`config.mk`:
```
export PLATFORM = asap7
export DESIGN_NAME = branch_resolve
export DESIGN_NICKNAME = d
export VERILOG_FILES = /design/src/rtl/riscv_pkg.sv /design/src/rtl/sat_counter.sv /design/src/rtl/branch_resolve.sv
export SDC_FILE = /design/constraint.sdc
export NUM_CORES = 1
export LEC_CHECK = 0
export BUFFER_PORTS_ARGS = -buffer_cell BUFx2_ASAP7_75t_R
export CORE_AREA = 1.2 1.2 9 9.2
export CORNER = BC
export DETAILED_ROUTE_END_ITERATION = 10
export DIE_AREA = 0 0 10.2 10.4
export PLACE_DENSITY = 0.82
export SKIP_LAST_GASP = 1
export SLEW_MARGIN = 20
export SYNTH_ARGS = -nofsm -noshare
export SYNTH_HDL_FRONTEND = slang
export SYNTH_SLANG_ARGS = --single-unit
export TNS_END_PERCENT = 5
```
`constraint.sdc`:
```
# times in ps, capacitances in fF
create_clock -name vclk -period 190
set_input_delay 19 -clock vclk [all_inputs]
set_output_delay 19 -clock vclk [all_outputs]
set_load 10 [all_outputs]
```
`src/rtl/riscv_pkg.sv`:
```
// Shared types and constants for the branch resolution / prediction logic.
package riscv_pkg;

  // 2-bit saturating branch counter states.
  typedef enum logic [1:0] {
    SNT = 2'd0,
    WNT = 2'd1,
    WT  = 2'd2,
    ST  = 2'd3
  } cnt_t;

  localparam int unsigned DEFAULT_ENTRIES = 16;

endpackage

```
`src/rtl/sat_counter.sv`:
```
// 2-bit saturating up/down counter with enable and parallel load.
// Reset lands on WNT so a fresh entry leans not-taken.
module sat_counter
  import riscv_pkg::*;
(
  input  logic       i_clk,
  input  logic       i_rst,
  input  logic       i_en,
  input  logic       i_up,
  input  logic       i_load,
  input  logic [1:0] i_load_val,
  output logic [1:0] o_cnt
);

  logic [1:0] r_cnt;

  // Counter state: reset has priority, then load, then saturating step.
  always_ff @(posedge i_clk) begin
    if (i_rst) begin
      r_cnt <= WNT;
    end else if (i_load) begin
      r_cnt <= i_load_val;
    end else if (i_en) begin
      if (i_up && (r_cnt != ST)) begin
        r_cnt <= r_cnt + 2'd1;
      end else if (!i_up && (r_cnt != SNT)) begin
        r_cnt <= r_cnt - 2'd1;
      end
    end
  end

  assign o_cnt = r_cnt;

endmodule

```
`src/rtl/branch_resolve.sv`:
```
// Execute-stage branch resolution with an optional direct-mapped branch
// predictor (tag, target, 2-bit counter per entry).
// Macro BRANCH_PREDICT_EN enables the predictor table; without it the
// block is a static not-taken resolver with no table storage.
module branch_resolve
  import riscv_pkg::*;
#(
  parameter int unsigned WIDTH   = 32,
  parameter int unsigned ENTRIES = DEFAULT_ENTRIES
) (
  input  logic             clk,
  input  logic             rst,
  input  logic [WIDTH-1:0] PCF,
  output logic             PredTakenF,
  output logic [WIDTH-1:0] PredTargetF,
  input  logic [WIDTH-1:0] PCE,
  input  logic             BranchE,
  input  logic             JumpE,
  input  logic             BneE,
  input  logic             EQ,
  input  logic [WIDTH-1:0] PCTargetE,
  input  logic             PredTakenE,
  input  logic [WIDTH-1:0] PredTargetE,
  input  logic             StallE,
  output logic             RedirectE,
  output logic [WIDTH-1:0] RedirectPCE,
  output logic             FlushD,
  output logic             FlushE
);

  logic w_resolve;
  logic w_actual_taken;
  logic w_mispredict;
  logic w_unused;

  assign w_resolve      = (BranchE | JumpE) & ~StallE;
  assign w_actual_taken = JumpE | (BranchE & (EQ ^ BneE));

`ifdef BRANCH_PREDICT_EN
  localparam int unsigned IDX_W = $clog2(ENTRIES);
  localparam int unsigned TAG_W = WIDTH - IDX_W - 2;

  logic [ENTRIES-1:0] r_valid;
  logic [TAG_W-1:0]   r_tag    [ENTRIES];
  logic [WIDTH-1:0]   r_target [ENTRIES];
  logic [1:0]         w_cnt    [ENTRIES];

  logic [IDX_W-1:0] w_idx_f;
  logic [IDX_W-1:0] w_idx_e;
  logic [TAG_W-1:0] w_tag_f;
  logic [TAG_W-1:0] w_tag_e;
  logic             w_hit_e;
  logic             w_alloc;

  assign w_idx_f = PCF[IDX_W+1:2];
  assign w_tag_f = PCF[WIDTH-1:IDX_W+2];
  assign w_idx_e = PCE[IDX_W+1:2];
  assign w_tag_e = PCE[WIDTH-1:IDX_W+2];
  assign w_hit_e = r_valid[w_idx_e] && (r_tag[w_idx_e] == w_tag_e);
  // Only a taken branch claims a missing entry; not-taken misses leave it.
  assign w_alloc = w_resolve & ~w_hit_e & w_actual_taken;

  for (genvar g = 0; g < ENTRIES; g++) begin : g_entry
    logic w_sel;
    assign w_sel = (w_idx_e == IDX_W'(g));
    sat_counter u_cnt (
      .i_clk      (clk),
      .i_rst      (rst),
      .i_en       (w_resolve & w_sel & w_hit_e),
      .i_up       (w_actual_taken),
      .i_load     (w_alloc & w_sel),
      .i_load_val (WT),
      .o_cnt      (w_cnt[g])
    );
  end

  // Table update: allocate on taken miss, refresh target on taken hit.
  always_ff @(posedge clk) begin
    if (rst) begin
      r_valid <= '0;
    end else if (w_alloc) begin
      r_valid[w_idx_e]  <= 1'b1;
      r_tag[w_idx_e]    <= w_tag_e;
      r_target[w_idx_e] <= PCTargetE;
    end else if (w_resolve && w_hit_e && w_actual_taken) begin
      r_target[w_idx_e] <= PCTargetE;
    end
  end

  // Lookup reads registered state only, so same-cycle updates are not seen.
  assign PredTakenF  = r_valid[w_idx_f] & (r_tag[w_idx_f] == w_tag_f) & w_cnt[w_idx_f][1];
  assign PredTargetF = r_target[w_idx_f];

  assign w_mispredict = w_resolve &
                        ((w_actual_taken != PredTakenE) |
                         (w_actual_taken & (PredTargetE != PCTargetE)));

  assign w_unused = ^{PCF[1:0], PCE[1:0]};
`else
  assign PredTakenF   = 1'b0;
  assign PredTargetF  = '0;
  // Static not-taken: any taken control transfer is a redirect.
  assign w_mispredict = w_resolve & w_actual_taken;
  assign w_unused     = ^{clk, rst, PCF, PredTakenE, PredTargetE};
`endif

  assign RedirectE   = w_mispredict;
  assign FlushD      = w_mispredict;
  assign FlushE      = w_mispredict;
  assign RedirectPCE = w_actual_taken ? PCTargetE : (PCE + {{(WIDTH-3){1'b0}}, 3'b100});

endmodule

```
==> results.yml, run 1 <==
place:
  gp_congestion: 0.5577
  post_dp_cell_area_um2: 31.23
  dp_hpwl_um: 582.3
  io_buffer_count: 104
synth:
  avgSynthCellArea_um2: 0.09942
  yosysWarningCount: 1
  synth_comb_area_leader: "simple AND/OR/NAND/NOR gates"
  netlist.area_leader.share_pct: 15.36
  synth-seq-area-share_pct: 0
  synthAdderAreaFrac_pct: 0
  synth-simple-area-share_pct: 43.02
  netlist_area_um2: 20.88
  syn_inst: 210
  synth_xor_area_share_pct: 10.75
  synth_top_cell_by_area: "BUFx2"
  synth_compound_area_share_pct: 26.47
  synth_cell_types: 25
  synth_top_cells_by_area: "BUFx2 (15%), AND2x2 (11%), XOR2x2 (9.2%)"
detailed_routing:
  via_per_inst: 5.859
  vias: 2320
  drt-pass1-iter-count: 3
  wl_per_cell_um: 1.694
  wl_um: 671
  drt_iter0_markers: 32
  drtAntennaViolNets: 0
  drc: 0
hold_path:
  hp-start: "StallE"
  holdPathStages: 3
  hold_end: "FlushD"
  min_path_type: "in -> out"
cells_and_area:
  final_nets: 476
  seq_cell_count: 0
  num_antenna_cells: 0
  drive_above_1_share_pct: 62.13
  syn_to_final_growth_pct: 57.47
  final_cell_area_um2: 32.88
  seq_area_um2: 0
  num-clock-buffers: 0
worst_setup_path:
  critPathLaunch: "PCE[9]"
  cp.required_ps: 171
  cp_data_arrival_time_ps: 172
  crit_fanout: 7
  critical_path.startpoint_type: "primary input"
  worst_setup_path_end_kind: "output pin"
  crit_type: "in -> out"
run_status:
  violations: "setup timing"
  status: "complete, but fails checks"
floorplanning:
  rows: 29
  die_w_um: 10.20
  dieHeight_um: 10.40
  design.die.area_um2: 106.1
  initial_core_util_pct: 34.53
  boundaryPins: 204
  coreArea_um2: 60.46
timing:
  hold_viol: 0
  tightestPinTransition_ps: 37.25
  slew_headroom_pct: 88.36
  slew_viol_final: 0
  timing.final.ws_setup_ps: -0.5157
  fmax_ghz: 5.249
  min_period_ps: 190.5
  tns_ps: -0.9591
  rsz0062_at_grt: "yes"
  finalSetupViolCount: 2
  fin_crit_sh_pct: 100.3
pwr:
  max-vdd-ir-drop_mv: 1.447
  p_leak_nw: 21.05
  power_density_nw_per_um2: 10730
grt:
  grt_max_degree: 23
  grt_pass1_wl_mm: 1.002
  grt_pass1_vias: 2376
  track_usage_pct: 7.025
  grt_overflow_total: 0
job:
  maxCapViolCount: 0
[layer usage]
metal	routed length, µm	GRT usage [%]	up-vias
M7	0	0	-
M6	0	0	0
M5	59	3.345	0
M4	106	4.496	60
M3	292	13.89	182
M2	212	12.71	1138
M1	-	-	940
[kinds of logic (layout without fill, tap and decap cells)]
group | after synthesis | after routing
other | 1 | 33
AO/OA/AOI/OAI | 44 | 44
XOR/XNOR | 14 | 14
buffers and inverters | 59 | 155
AND/OR/NAND/NOR | 92 | 92
[what timing repair did]
action / CTS / global route
setup endpoints to repair: 17 / 19
setup buffers: 0 / 3
hold endpoints to repair: 0 / 0
pin swaps: 0 / 6
gates cloned: 0 / 2
resized for setup: 18 / 38
hold buffers: 0 / 0
[Yosys cell counts]
master,count
AND4x2,10
NOR2x1,1
AND5x2,1
AND3x4,1
OA21x2,2
OR2x2,6
AND4x1,16
OA31x2,6
AO22x1,1
OR3x1,5
AOI211x1,5
OAI21x1,1
AND5x1,3
XNOR2x2,2
INVx1,14
AND3x1,17
NAND2x1,6
AO221x1,2
BUFx2,44
XOR2x2,12
BUFx12f,1
AND2x2,26
TIELOx1,1
AO21x1,19
AOI21x1,8
[report_power, final]
group	internal [mW]	total [mW]	switching, mW
registers	0	0	0
logic	0.130	0.353	0.223
clock network	0	0	0
[layout by cell type (no fill, tap or decap)]
| master | count |
|---|---|
| AND5x1 | 3 |
| OA21x2 | 2 |
| AO21x1 | 19 |
| AND2x2 | 26 |
| BUFx2 | 81 |
| AO22x1 | 1 |
| AO221x1 | 2 |
| NOR2x2 | 1 |
| NAND2x1 | 6 |
| AND4x1 | 14 |
| OR3x1 | 5 |
| AOI211x1 | 5 |
| XNOR2x2 | 2 |
| BUFx3 | 36 |
| INVx1 | 14 |
| BUFx4f | 9 |
| AND3x4 | 1 |
| AND5x2 | 1 |
| OAI21x1 | 1 |
| AND4x2 | 12 |
| AOI21x1 | 8 |
| AND3x1 | 17 |
| TIELOx1 | 33 |
| BUFx6f | 15 |
| OA31x2 | 6 |
| XOR2x2 | 12 |
| OR2x2 | 6 |
[critical path, stage by stage]
cell and delay, ps:
BUFx6f 9, AND4x2 28, AND5x2 36, BUFx6f 17, AND4x2 24, AO221x1 17, BUFx6f 17
[area by class of cell]
cell class | instances | area (µm²)
fill | 355 | 27.59
multi-input combinational | 150 | 16.84
tie | 33 | 1.443
inverter | 14 | 0.6124
timing repair buffer | 141 | 12.29
tap | 58 | 1.691
[metrics by stage]
stage          hold slack, ps  utilization, %  cells  setup WS [ps]  power, mW
6_report                84.03           54.38    396        -0.5157     0.3528
5_1_grt                 85.33           54.38    396         -3.359     0.3632
4_1_cts                 84.34           52.23    391         -5.006     0.3439
3_5_place_dp            84.30           51.65    391         -10.63     0.3373
3_3_place_gp            83.88           51.65    391         -10.64     0.3357
2_1_floorplan           54.66               -    242         -2.122     0.2578
[how the worst max path moves through the flow]
stage | end | slack, ps
floorplan | RedirectPCE[30] | -2
global placement | RedirectPCE[31] | -11
detailed placement | RedirectPCE[31] | -11
CTS | RedirectPCE[19] | -5
global route | RedirectPCE[23] | -3
finish | RedirectPCE[31] | -0.5
Note: power is estimated with default switching activity, not from simulation.
==> inputs of run 2 (changes only) <==
--- a/config.mk
+++ b/config.mk
@@ -6,14 +6,14 @@
 export NUM_CORES = 1
 export LEC_CHECK = 0
 export BUFFER_PORTS_ARGS = -buffer_cell BUFx2_ASAP7_75t_R
-export CORE_AREA = 1.2 1.2 9 9.2
+export CORE_AREA = 1.2 1.2 9.3 9.5
 export CORNER = BC
 export DETAILED_ROUTE_END_ITERATION = 10
-export DIE_AREA = 0 0 10.2 10.4
-export PLACE_DENSITY = 0.82
+export DIE_AREA = 0 0 10.5 10.7
+export PLACE_DENSITY_LB_ADDON = 0.15
 export SKIP_LAST_GASP = 1
 export SLEW_MARGIN = 20
 export SYNTH_ARGS = -nofsm -noshare
 export SYNTH_HDL_FRONTEND = slang
 export SYNTH_SLANG_ARGS = --single-unit
-export TNS_END_PERCENT = 5
+export TNS_END_PERCENT = 1
==> constraint.sdc (replaced) <==
# times in ps, capacitances in fF
create_clock -name vclk -period 155
set_input_delay 15.5 -clock vclk [all_inputs]
set_output_delay 15.5 -clock vclk [all_outputs]
set_load 10 [all_outputs]
==> run 2 against run 1 <==
- the run still ends with setup timing unresolved
- sequential share of layout area did not move
- wire length fell by 0.75%
- critical path depth did not move
- global-route usage fell by 0.19 points
- sequential cell count did not move
- cell count rose by 1.5%
- combinational power rose by 25%
- worst setup slack got worse by 27 ps
- non-clock buffer count rose by 4
- die area rose by 5.9%
- first-iteration DRC count fell by 19%
- largest cell class unchanged
==> results.yml, run 2 (synthesized netlist as in run 1, its figures left out) <==
detailed_routing:
  wl_um: 666
  drt-pass1-iter-count: 2
  via_per_inst: 5.781
  m2Wirelength_um: 250
  drtAntennaViolNets: 0
  drc: 0
  vias: 2324
  dr_wl_m4_um: 98
  drt_iter0_markers: 26
  top_layer_used: "M5"
  wl_per_cell_um: 1.657
  m3_length_um: 251
worst_setup_path:
  crit_fanout: 6
  cp_data_arrival_time_ps: 167
  critical_path.startpoint_type: "primary input"
  worst_setup_path_end_kind: "output pin"
  cp.required_ps: 140
  critPathLaunch: "PCE[9]"
  crit_type: "in -> out"
  worstSetupEndpoint: "RedirectPCE[20]"
clocking:
  cts_hold_buf: 0
  postCtsSetupBuffers: 0
cells_and_area:
  final_cell_mix: "BUFx2 (78), BUFx3 (38), TIELOx1 (33), AND2x2 (26)"
  mostFrequentLayoutCell: "BUFx2"
  num-clock-buffers: 0
  num_antenna_cells: 0
  seq_area_um2: 0
  syn_to_final_growth_pct: 61.03
  seq_cell_count: 0
  post-route-util_pct: 51.59
  drive_above_1_share_pct: 63.16
  multi_input_area_um2: 16.87
  final_cell_area_um2: 33.62
  nFillCells: 408
  final_nets: 480
pwr:
  clkPwrFrac_pct: 0
  combPwrFrac_pct: 100.0
  max-vdd-ir-drop_mv: 1.804
  sw_frac_of_total_pct: 62.12
  switching_power_mw: 0.2755
  p_int_mw: 0.1679
  p_leak_nw: 21.68
  power_density_nw_per_um2: 13190
  seq_power_share_pct: 0
place:
  gp_congestion: 0.5269
  post_dp_cell_area_um2: 32.13
  dp_hpwl_um: 593
  io_buffer_count: 104
  dp_slack_ps: -39.43
grt:
  grt_pass1_wl_mm: 1.024
  grt_max_degree: 20
  grt_pass1_vias: 2335
  grt_overflow_total: 0
  track_usage_pct: 6.832
timing:
  fin_hold_ws_ps: 77.05
  min_period_ps: 182.2
  fmax_ghz: 5.487
  hold_viol: 0
  tightestPinTransition_ps: 36.57
  fin_crit_sh_pct: 117.6
  slew_headroom_pct: 88.57
  rsz0062_at_grt: "yes"
  slew_viol_final: 0
  finalSetupViolCount: 32
  tns_ps: -645.5
  timing.final.ws_setup_ps: -27.23
hold_path:
  min_path_type: "in -> out"
  holdPathStages: 3
floorplanning:
  coreArea_um2: 65.17
  boundaryPins: 204
  design.die.area_um2: 112.4
  die_w_um: 10.50
  initial_core_util_pct: 32.04
  dieHeight_um: 10.70
  rows: 30
job:
  maxCapViolCount: 0
run_status:
  status: "complete, but fails checks"
  violations: "setup timing"
-- run 2: cell count changes in the layout (fill, tap and decap cells not counted), sizes merged --
cell	before	now
BUF	141	145
-- run 2: cell type report --
cell class,count,share of cell area (%)
inverters,14,1.821
repair buffers,145,38.51
well taps,60,5.204
multi-input cells,150,50.17
tie cells,33,4.293
-- run 2: power groups by stage --
| stage | clock network, mW | logic [mW] | registers, mW |
|---|---|---|---|
| floorplan | 0 | 0.317 | 0 |
| global placement | 0 | 0.422 | 0 |
| global route | 0 | 0.457 | 0 |
| detailed placement | 0 | 0.423 | 0 |
| finish | 0 | 0.443 | 0 |
| CTS | 0 | 0.444 | 0 |
-- run 2: per-layer routing --
layer | up-vias | track usage (%)
M7 | - | 0
M6 | 0 | 0
M5 | 0 | 3.642
M4 | 63 | 4.268
M3 | 173 | 11.54
M2 | 1140 | 14.31
M1 | 948 | -
-- run 2: worst min-delay path by stage --
stage | start | to | slack (ps)
global placement | StallE | FlushE | 77
finish | StallE | FlushE | 77
global route | PCTargetE[20] | RedirectPCE[20] | 79
floorplan | StallE | FlushD | 48
detailed placement | StallE | FlushE | 77
CTS | StallE | RedirectE | 77
-- run 2: critical path, cell delays in order --
cell	delay [ps]
BUFx4f	10
AND4x2	28
AND5x2	34
BUFx6f	17
AND4x2	25
AO221x1	17
BUFx6f	17
-- run 2: timing repair --
action,in CTS,in global routing
resized for setup,58,5
gates cloned,1,0
pin swaps,6,3
setup endpoints to repair,32,32
-- run 2: stage by stage --
step	power, mW	instances
6_report	0.4434	402
5_1_grt	0.4567	402
4_1_cts	0.4435	402
3_5_place_dp	0.4228	401
3_3_place_gp	0.4225	401
2_1_floorplan	0.3166	242
==> inputs of run 3 (changes only) <==
--- a/config.mk
+++ b/config.mk
@@ -5,11 +5,12 @@
 export SDC_FILE = /design/constraint.sdc
 export NUM_CORES = 1
 export LEC_CHECK = 0
+export ABC_AREA = 1
 export BUFFER_PORTS_ARGS = -buffer_cell BUFx2_ASAP7_75t_R
-export CORE_AREA = 1.2 1.2 9.3 9.5
+export CORE_AREA = 1.2 1.2 9.9 10.1
 export CORNER = BC
 export DETAILED_ROUTE_END_ITERATION = 10
-export DIE_AREA = 0 0 10.5 10.7
+export DIE_AREA = 0 0 11.1 11.3
 export PLACE_DENSITY_LB_ADDON = 0.15
 export SKIP_LAST_GASP = 1
 export SLEW_MARGIN = 20
==> run 3 against run 2 <==
- the flow still finishes with violations (setup timing)
- fmax is 2.5% higher
- sequential share of layout area unchanged
- non-clock buffer count is 7 higher
- total power is 3.5% higher
- hold slack got worse by 4.3 ps
- global-route usage about the same
- area after synthesis rose by 26%
- synthesized cell count is 37% higher
- die area is 12% higher
- final area rose by 18%
- worst setup slack gained 4.4 ps
- combinational power rose by 4%
==> results.yml, run 3 <==
floorplanning:
  dieHeight_um: 11.30
  coreArea_um2: 74.65
  initial_core_util_pct: 35.19
  die_w_um: 11.10
  boundaryPins: 204
  design.die.area_um2: 125.4
  rows: 32
cells_and_area:
  seq_area_um2: 0
  final_cell_mix: "BUFx2 (83), BUFx3 (60), NAND2x1 (56), NOR2x1 (44), INVx1 (35)"
  drive_above_1_share_pct: 46.87
  num_antenna_cells: 0
  seq_cell_count: 0
  mostFrequentLayoutCell: "BUFx2"
  syn_to_final_growth_pct: 51.17
  num-clock-buffers: 0
  instances_no_fill: 495
  final_nets: 569
detailed_routing:
  drc: 0
  drt_iter0_markers: 12
  wl_per_cell_um: 1.422
  vias: 2504
  drt-pass1-iter-count: 4
  drtAntennaViolNets: 0
  via_per_inst: 5.059
  wl_um: 704
hold_path:
  min_path_type: "in -> out"
synth:
  synth_top_cell_by_area: "NAND2x1"
  synth_top_cells_by_area: "NAND2x1 (20%), NOR2x1 (16%), BUFx2 (11%)"
  netlist_area_um2: 26.27
  synth-simple-area-share_pct: 54.05
  synth_cell_types: 20
  netlist.area_leader.share_pct: 19.64
  synthAdderAreaFrac_pct: 0
  synth_compound_area_share_pct: 18.65
  syn_inst: 288
  yosysMostFrequentCell: "NAND2x1"
  synth_commonest_cells: "NAND2x1 (59), NOR2x1 (47), BUFx2 (41)"
  synth_xor_area_share_pct: 9.933
  yosysWarningCount: 1
  synth-seq-area-share_pct: 0
  synth_comb_area_leader: "simple AND/OR/NAND/NOR gates"
  avgSynthCellArea_um2: 0.09123
worst_setup_path:
  worst_setup_path_end_kind: "output pin"
  crit_fanout: 5
  crit_type: "in -> out"
  cp_data_arrival_time_ps: 162
  critical_path.startpoint_type: "primary input"
  cp.required_ps: 140
job:
  maxCapViolCount: 0
timing:
  finalSetupViolCount: 34
  tightestPinTransition_ps: 53.93
  timing.final.ws_setup_ps: -22.82
  fmax_ghz: 5.624
  rsz0062_at_grt: "yes"
  fin_hold_ws_ps: 72.80
  min_period_ps: 177.8
  slew_headroom_pct: 83.15
  slew_viol_final: 0
  fin_crit_sh_pct: 114.7
  hold_viol: 0
grt:
  grt_overflow_total: 0
  grt_pass1_vias: 2665
  grt_pass1_wl_mm: 1.140
  grt_max_degree: 19
  track_usage_pct: 6.785
pwr:
  p_total_mw: 0.4590
  p_leak_nw: 25.22
  power_density_nw_per_um2: 11560
  max-vdd-ir-drop_mv: 2.519
place:
  dp_hpwl_um: 663.6
  placed_cells: 492
  gp_congestion: 0.5429
  io_buffer_count: 104
  dp_slack_ps: -32.75
run_status:
  violations: "setup timing"
  status: "complete, but fails checks"
clocking:
  cts_hold_buf: 0
==> run 3: cell types whose count changed after synthesis, sizes merged, moves of 6 or more <==
cell / before / now
NAND2: 6 / 63
INV: 14 / 35
NOR2: 1 / 51
OAI21: 1 / 13
AND4: 26 / 2
NAND3: 0 / 9
AND2: 26 / 18
OA31: 6 / 0
AND3: 18 / 3
==> run 3: final timing paths <==
check                         start               to  slack [ps]  depth (start not counted)
worst max-delay path         PCE[3]  RedirectPCE[23]         -23                          9
worst min-delay path  PCTargetE[23]  RedirectPCE[23]          73                          4
==> run 3: through the flow <==
| step | instance area (µm²) | util (%) | setup TNS [ps] |
|---|---|---|---|
| 2_1_floorplan | 27.75 | - | -65.53 |
| 3_3_place_gp | 38.20 | 51.17 | -673.3 |
| 3_5_place_dp | 38.20 | 51.17 | -692.2 |
| 4_1_cts | 39.51 | 52.93 | -520.9 |
| 5_1_grt | 39.72 | 53.20 | -710.6 |
| 6_report | 39.72 | 53.20 | -510.4 |
==> run 3: timing repair <==
action | CTS | global route
setup buffers | 1 | 2
pin swaps | 15 | 8
setup endpoints to repair | 35 | 35
resized for setup | 40 | 2
==> run 3: cells by family (layout without fill, tap and decap cells) <==
kind of cell / Yosys count / in the layout
simple gates: 148 / 148
compound gates: 47 / 47
other cells: 1 / 33
buf+inv: 76 / 187
xor+xnor: 16 / 16
==> run 3: worst max-delay path, cell delays in order <==
cell     delay, ps
BUFx12f         10
NAND2x2         13
NOR2x2          21
NAND2x2         20
NOR2x2          18
NAND2x1         14
XOR2x1          18
AOI21x1          9
BUFx6f          19
==> run 3: layer usage <==
metal	vias to the layer above	global-route usage, %	wire length (µm)
M7	-	0	0
M6	0	0	0
M5	0	2.710	64
M4	63	3.404	86
M3	166	12.59	284
M2	1175	14.48	268
M1	1100	-	-
==> run 3: report_power, final <==
part           total [mW]  internal, mW  switching [mW]  leakage (nW)
Combinational       0.459         0.158           0.301          25.2
Clock                   0             0               0             0
Sequential              0             0               0             0
==> run 3: layout make-up <==
| type | count | area, µm² |
|---|---|---|
| Inverter | 35 | 1.531 |
| Tap cell | 64 | 1.866 |
| Fill cell | 486 | 34.93 |
| Tie cell | 33 | 1.443 |
| Multi-Input combinational cell | 211 | 22.21 |
| Timing Repair Buffer | 152 | 12.67 |
